`config.mk`:
```
export PLATFORM = ihp-sg13g2
export DESIGN_NAME = elevator_request_latch
export DESIGN_NICKNAME = d
export VERILOG_FILES = /design/src/rtl/elevator_request_latch.sv
export SDC_FILE = /design/constraint.sdc
export NUM_CORES = 1
export LEC_CHECK = 0
export ABC_AREA = 1
export BUFFER_PORTS_ARGS = -buffer_cell sg13g2_buf_2
export CORE_MARGIN = 20
export CORE_UTILIZATION = 49
export CTS_CLUSTER_DIAMETER = 80
export DETAILED_ROUTE_END_ITERATION = 16
export PLACE_DENSITY = 0.81
export SYNTH_ARGS = -nofsm -noshare
export SYNTH_HDL_FRONTEND = slang
export SYNTH_SLANG_ARGS = --single-unit
```
`constraint.sdc`:
```
create_clock -name clk -period 1.2 [get_ports clk]
set_input_delay 0.18 -clock clk [delete_from_list [all_inputs] [get_ports clk]]
set_output_delay 0.18 -clock clk [all_outputs]
set_load 0.02 [all_outputs]
```
`src/rtl/elevator_request_latch.sv`:
```
// Call-button front end for the elevator controller: synchronises and debounces
// four floor buttons, latches presses as pending requests and clears them on service.
module elevator_request_latch #(
  parameter int unsigned DEBOUNCE_CYCLES = 4,
  parameter int unsigned CNT_W = $clog2(DEBOUNCE_CYCLES + 1)
) (
  input  logic       clk,
  input  logic       reset,
  input  logic [3:0] btn,
  input  logic [1:0] floor,
  input  logic       door,
  output logic [3:0] req,
  output logic [3:0] press_pulse,
  output logic [2:0] pending_cnt
);

  localparam int unsigned NUM_FLOORS = 4;
  localparam logic [CNT_W-1:0] CNT_LAST = CNT_W'(DEBOUNCE_CYCLES - 1);

  logic [3:0]       s1;
  logic [3:0]       s2;
  logic [3:0]       db;
  logic [CNT_W-1:0] cnt [NUM_FLOORS];

  logic [3:0]       db_next;
  logic [CNT_W-1:0] cnt_next [NUM_FLOORS];
  logic [3:0]       rise;
  logic [3:0]       svc;
  logic [3:0]       req_next;
  logic [2:0]       pending_next;

  // Debounce, press detect, service clear and request update for every floor.
  always_comb begin
    db_next      = db;
    rise         = '0;
    svc          = '0;
    req_next     = req;
    pending_next = '0;
    for (int i = 0; i < NUM_FLOORS; i++) begin
      cnt_next[i] = '0;
      if (s2[i] != db[i]) begin
        if (cnt[i] == CNT_LAST) begin
          db_next[i] = ~db[i];
          rise[i]    = ~db[i];
        end else begin
          cnt_next[i] = cnt[i] + CNT_W'(1);
        end
      end
      svc[i] = door && (floor == 2'(i));
      // A press arriving while the cab already serves that floor is dropped.
      if (svc[i]) begin
        req_next[i] = 1'b0;
      end else if (rise[i]) begin
        req_next[i] = 1'b1;
      end
      pending_next = pending_next + 3'(req_next[i]);
    end
  end

  always_ff @(posedge clk or posedge reset) begin
    if (reset) begin
      s1          <= '0;
      s2          <= '0;
      db          <= '0;
      req         <= '0;
      press_pulse <= '0;
      pending_cnt <= '0;
      for (int i = 0; i < NUM_FLOORS; i++) begin
        cnt[i] <= '0;
      end
    end else begin
      s1          <= btn;
      s2          <= s1;
      db          <= db_next;
      req         <= req_next;
      press_pulse <= req_next & ~req;
      pending_cnt <= pending_next;
      for (int i = 0; i < NUM_FLOORS; i++) begin
        cnt[i] <= cnt_next[i];
      end
    end
  end

endmodule

```
==> impl_metrics.toml, run 1 <==
[outcome]
outcome = "finished clean"

[timing]
holdWs_ps = 45.2
fmax_mhz = 939
setup-tns-final_ps = 0
fin_worst_skew_ps = 4.72
tightestPinTransition_ps = 229
slew_headroom_pct = 90.9
rsz0062_at_grt = "false"
slew_viol_final = 0
min_period_ps = 1060
period_share_pct = 88.7
hold_violations = 0
drv_fanout = 0
worst_slack_ps = 135
setup_violations = 0

[final_layout]
final_common_cell = "dfrbpq_1"
drive_above_1_share_pct = 34.5
diodes = 0
fillers = 251
area_growth_pct = 15.3
layout_common_cells = "35 x dfrbpq_1, 24 x inv_1, 19 x buf_2, 17 x nor2_1, 15 x nand2_2"
multi_input_area_sq_um = 751
layout.nets = 177
final_cells = 171
post-route-util_pct = 60.7
regArea_sq_um = 1710

[cts]
post_cts.repair.setup_buffers = 0
cts_made_buffers = 9
cts_buffer_depth = 2
postCtsHoldBufs = 0
cts_tree = "done"
clock_sinks = 35
clkSlewWorstSetupHoldPaths_ps = 40
h-tree-depth = 3
root_buffer = "buf_4"
insertion_delay_ps = 220
post_cts_resized = 0

[route]
wl_per_cell_um = 21.1
wl_um = 3610
post-route-drc-count = 0
vias_per_cell = 5.42
vias = 926
drt-initial-drc-count = 39
ant_nets = 0
firstDrtPassIters = 4

[worst_setup_path]
arrival_ps = 1170
worstSetupStartpointType = "register"
crit_path_max_fanout = 3
critPathRequiredTime_ps = 1300
crit_type = "reg -> reg"
rr_worst_depth = 10
ff2ff_setup_slack_ps = 140
r2r_start = "cnt[6]"
r2r_end = "pending_cnt[1]"
end_kind = "register"

[power]
p_int_mw = 2.57
power_frac_comb_pct = 20.3
seq_power_share_pct = 63.3
pwr-share-clk_pct = 16.4
leakagePower_nw = 138
powerDensity_nw_per_um2 = 1120
switchingPower_mw = 0.786
peakVddDrop_v = 0.00555
switching_share_pct = 23.5

[global_routing]
grt.busiest_layer = "Metal2"
use_metal3_pct = 6.93
grt_pass1_vias = 1069
grtUsageTotal_pct = 4.63
use_metal4_pct = 0
grt_max_degree = 9
antenna_found_initial = 0
use_metal2_pct = 12.3
grt-ovfl-total = 0
grt_pass1_wl_um = 6180

[worst_hold_path]
hp-start = "btn[1]"
hp-class = "in -> reg"
worstHoldEndpoint = "s1[1]"
whs_path_depth = 1

[synth]
yosys.area_share.xor_xnor_pct = 2.80
yosysSeqAreaShare_pct = 66.1
synth_cell_types = 20
ys_warn_count = 1
synth_seq_cells = 35
synthMuxAreaShare_pct = 0.699
avgSynthCellArea_sq_um = 19.7
synth_area_sq_um = 2590
yosys.area_share.simple_pct = 22.0
syn_inst = 132
synth_comb_area_leader = "simple AND/OR/NAND/NOR gates"
synth_compound_area_share_pct = 3.43
synth_nets = 141

[floorplan]
core_area_sq_um = 4930
start_util_pct = 52.6
io_pins = 20
die_area_sq_um = 12700
row_count = 18
tap_cells = 0
die_w_um = 113
fp.dieH_um = 113

[placed_design]
routabilityCongestion = 0.478
dp_slack_ps = 148
place_inst = 157
io_buffers = 19
dp_hpwl_um = 2840

[run]
cap_viol_max_count = 0
[cells by family after synthesis]
group / after synthesis
DFF: 35
and+or+nand+nor: 61
muxes: 1
xor gates and xnor gates: 5
buffers and inverters: 22
AOI/OAI and AO/OA: 8
[metal layers]
layer,up-vias,wire length (um)
Metal3,4,1470
Metal5,-,0
Metal1,515,-
Metal4,0,6
Metal2,407,2130
[stage by stage]
stage	total power, mW	cell area (sq um)
after floorplan	2.60	2590
final	3.35	2990
after CTS	3.39	2990
after global placement	2.79	2830
after detailed placement	2.83	2830
after global routing	3.53	2990
[sequential cells by signal (all words and copies together), names as in the netlist]
name / count
db: 4
req: 4
press_pulse: 4
cnt: 12
pending_cnt: 3
s1: 4
s2: 4
[power by group through the flow]
stage	clock (mW)	sequential (mW)	combinational (mW)
finish	0.549	2.12	0.681
global route	0.616	2.15	0.763
CTS	0.569	2.13	0.691
detailed placement	0	2.14	0.686
global placement	0	2.13	0.659
floorplan	0	2.18	0.421
[area by class of cell]
cell class / instances / share of cell area, %
clock buffers: 9 / 4.37
clock inverters: 5 / 0.910
inverters: 22 / 4.31
multi-input cells: 75 / 25.1
flip-flops and latches: 35 / 57.3
repair buffers: 25 / 8.00
[how the worst max path moves through the flow]
stage | from | end | slack (ps)
finish | cnt[6] | pending_cnt[1] | 140
global route | cnt[6] | pending_cnt[1] | 20
CTS | cnt[6] | pending_cnt[1] | 140
detailed placement | floor[0] | pending_cnt[1] | 150
global placement | floor[0] | pending_cnt[1] | 220
floorplan | reset | cnt[0] | 200
[synthesized netlist by cell type, drive strengths merged]
| library cell | count | area share, % |
|---|---|---|
| a21oi | 7 | 3.1 |
| dfrbpq | 35 | 66 |
| inv | 22 | 5.0 |
| mux2 | 1 | 0.70 |
| nand2 | 19 | 7.4 |
| nand2b | 1 | 0.56 |
| nand3 | 6 | 2.1 |
| nand3b | 1 | 0.49 |
| nor2 | 22 | 6.9 |
| nor2b | 1 | 0.49 |
| nor3 | 11 | 4.1 |
| o21ai | 1 | 0.35 |
| xnor2 | 4 | 2.2 |
| xor2 | 1 | 0.56 |
[critical path, stage by stage, from the launching register on]
cell,delay (ps)
dfrbpq_1,210
nand2_2,70
nor2_2,80
nand2_2,80
nand2_2,40
nand2b_2,60
nand2_1,80
nand3_1,120
nand2_2,70
nand3_1,80
nand2_1,50
Note: power is estimated with default switching activity, not from simulation.
==> run 2: changes to the inputs <==
--- a/config.mk
+++ b/config.mk
@@ -12,6 +12,7 @@
 export CTS_CLUSTER_DIAMETER = 80
 export DETAILED_ROUTE_END_ITERATION = 16
 export PLACE_DENSITY = 0.81
+export RECOVER_POWER = 50
 export SYNTH_ARGS = -nofsm -noshare
 export SYNTH_HDL_FRONTEND = slang
 export SYNTH_SLANG_ARGS = --single-unit
==> run 2 against run 1 <==
  * Clock power about the same
  * Maximum frequency down 0.93%
  * First-iteration DRC count down 7.7%
  * Sequential share of layout area up 0.46 points
  * Setup slack worse by 10 ps
  * Largest cell class unchanged
==> impl_metrics.toml, run 2 (synthesis results as in run 1) <==
[route]
firstDrtPassIters = 4
metal3_length_um = 1480
routed-wl-metal4_um = 6
wl_metal2_um = 2110
vias_per_cell = 5.46
wl_um = 3600
vias = 933
ant_nets = 0
post-route-drc-count = 0
drt-initial-drc-count = 36
wl_per_cell_um = 21.0

[worst_setup_path]
rr_worst_depth = 10
arrival_ps = 1180
critPathRequiredTime_ps = 1300
critical_path_cell_count = 10
worstSetupStartpointType = "register"
critPathTopFamily = "simple AND/OR/NAND/NOR gates"
path_cells = "nand2_2 -> nor2_2 -> nand2_2 -> nand2_2 -> nand2b_2 -> nand2_1 -> nand3_1 -> nand2_2 -> nand3_1 -> nand2_1"
cpMaxStageDelayCell = "dfrbpq_1"
slowest_delay_ps = 210
end_kind = "register"
path_buf_inv = 0
cpMostUsedCell = "nand2_2"
r2r_start = "cnt[6]"
critPathLaunch = "cnt[6]"
crit_type = "reg -> reg"
crit_path_max_fanout = 3

[timing]
min_period_ps = 1070
drv_fanout = 0
fin_worst_skew_ps = 4.69
slew_headroom_pct = 91.0
period_share_pct = 89.6
setup-tns-final_ps = 0
setup_violations = 0
hold_violations = 0
fmax_mhz = 930
rsz0062_at_grt = "false"
tightestPinTransition_ps = 226
worst_slack_ps = 125
slew_viol_final = 0

[floorplan]
core_area_sq_um = 4930
die_w_um = 113
io_pins = 20
row_count = 18
die_area_sq_um = 12700
fp.dieH_um = 113
start_util_pct = 52.6
tap_cells = 0

[final_layout]
regMostFlops = "cnt"
layout_common_cells = "35 x dfrbpq_1, 24 x inv_1, 19 x buf_2, 17 x nor2_1, 15 x nand2_2"
final_common_cell = "dfrbpq_1"
diodes = 0
fillers = 251
drive_above_1_share_pct = 33.3
layout.nets = 177
largest_register_ffs = 12
area_growth_pct = 14.4

[power]
peakVddDrop_v = 0.00558
powerDensity_nw_per_um2 = 1130
p_int_mw = 2.56
seq_power_share_pct = 63.4
leakagePower_nw = 139
power_frac_comb_pct = 20.2
pwr-share-clk_pct = 16.4
switchingPower_mw = 0.787
switching_share_pct = 23.5

[cts]
post_cts_resized = 0
clkSlewWorstSetupHoldPaths_ps = 40
clock_sinks = 35
post_cts.repair.setup_buffers = 0
h-tree-depth = 3
cts_made_buffers = 9
root_buffer = "buf_4"
cts_buffer_depth = 2
cts_tree = "done"
postCtsHoldBufs = 0
insertion_delay_ps = 220

[global_routing]
grt_max_degree = 9
grtUsageTotal_pct = 4.63
grt-ovfl-total = 0
grt_pass1_vias = 1069
grt_pass1_wl_um = 6180
antenna_found_initial = 0

[run]
cap_viol_max_count = 0

[placed_design]
dp_hpwl_um = 2840
io_buffers = 19
routabilityCongestion = 0.478
dp_slack_ps = 148

[worst_hold_path]
whs_path_depth = 1
hp-class = "in -> reg"
hp-start = "btn[1]"

[outcome]
outcome = "finished clean"
## run 2: worst paths after layout
check,to,slack (ps)
max,pending_cnt[1],130
min,s1[1],40
max reg2reg,pending_cnt[1],130
min reg2reg,s2[0],200
max in group asynchronous,cnt[5],350
min in group asynchronous,press_pulse[1],310
## run 2: power groups by stage
stage | Combinational [mW] | Sequential, mW | Clock (mW)
6_report | 0.678 | 2.12 | 0.549
2_1_floorplan | 0.421 | 2.18 | 0
3_3_place_gp | 0.659 | 2.13 | 0
4_1_cts | 0.691 | 2.13 | 0.569
5_1_grt | 0.758 | 2.15 | 0.616
3_5_place_dp | 0.686 | 2.14 | 0
## run 2: routing by layer
metal   GRT usage [%]  part of all wire (%)
Metal2           12.3                    59
Metal3           6.93                    41
Metal4              0                  0.17
Metal5              0                     0
## run 2: per-stage QoR
stage	total power, mW	cells	instance area, sq um	hold WS (ps)	util (%)
global route	3.52	171	2970	21.7	60.2
finish	3.35	171	2970	44.9	60.2
floorplan	2.60	132	2590	184	-
global placement	2.79	157	2830	185	57.5
CTS	3.39	171	2990	36.9	60.7
detailed placement	2.83	157	2830	188	57.5
## run 2: area by class of cell
class                      instances  area (sq um)  area share [%]
timing repair buffer              25           216            7.27
multi-input combinational         75           751            25.3
inverter                          22           129            4.34
clock buffer                       9           131            4.40
clock inverter                     5          27.2           0.917
sequential                        35          1710            57.8
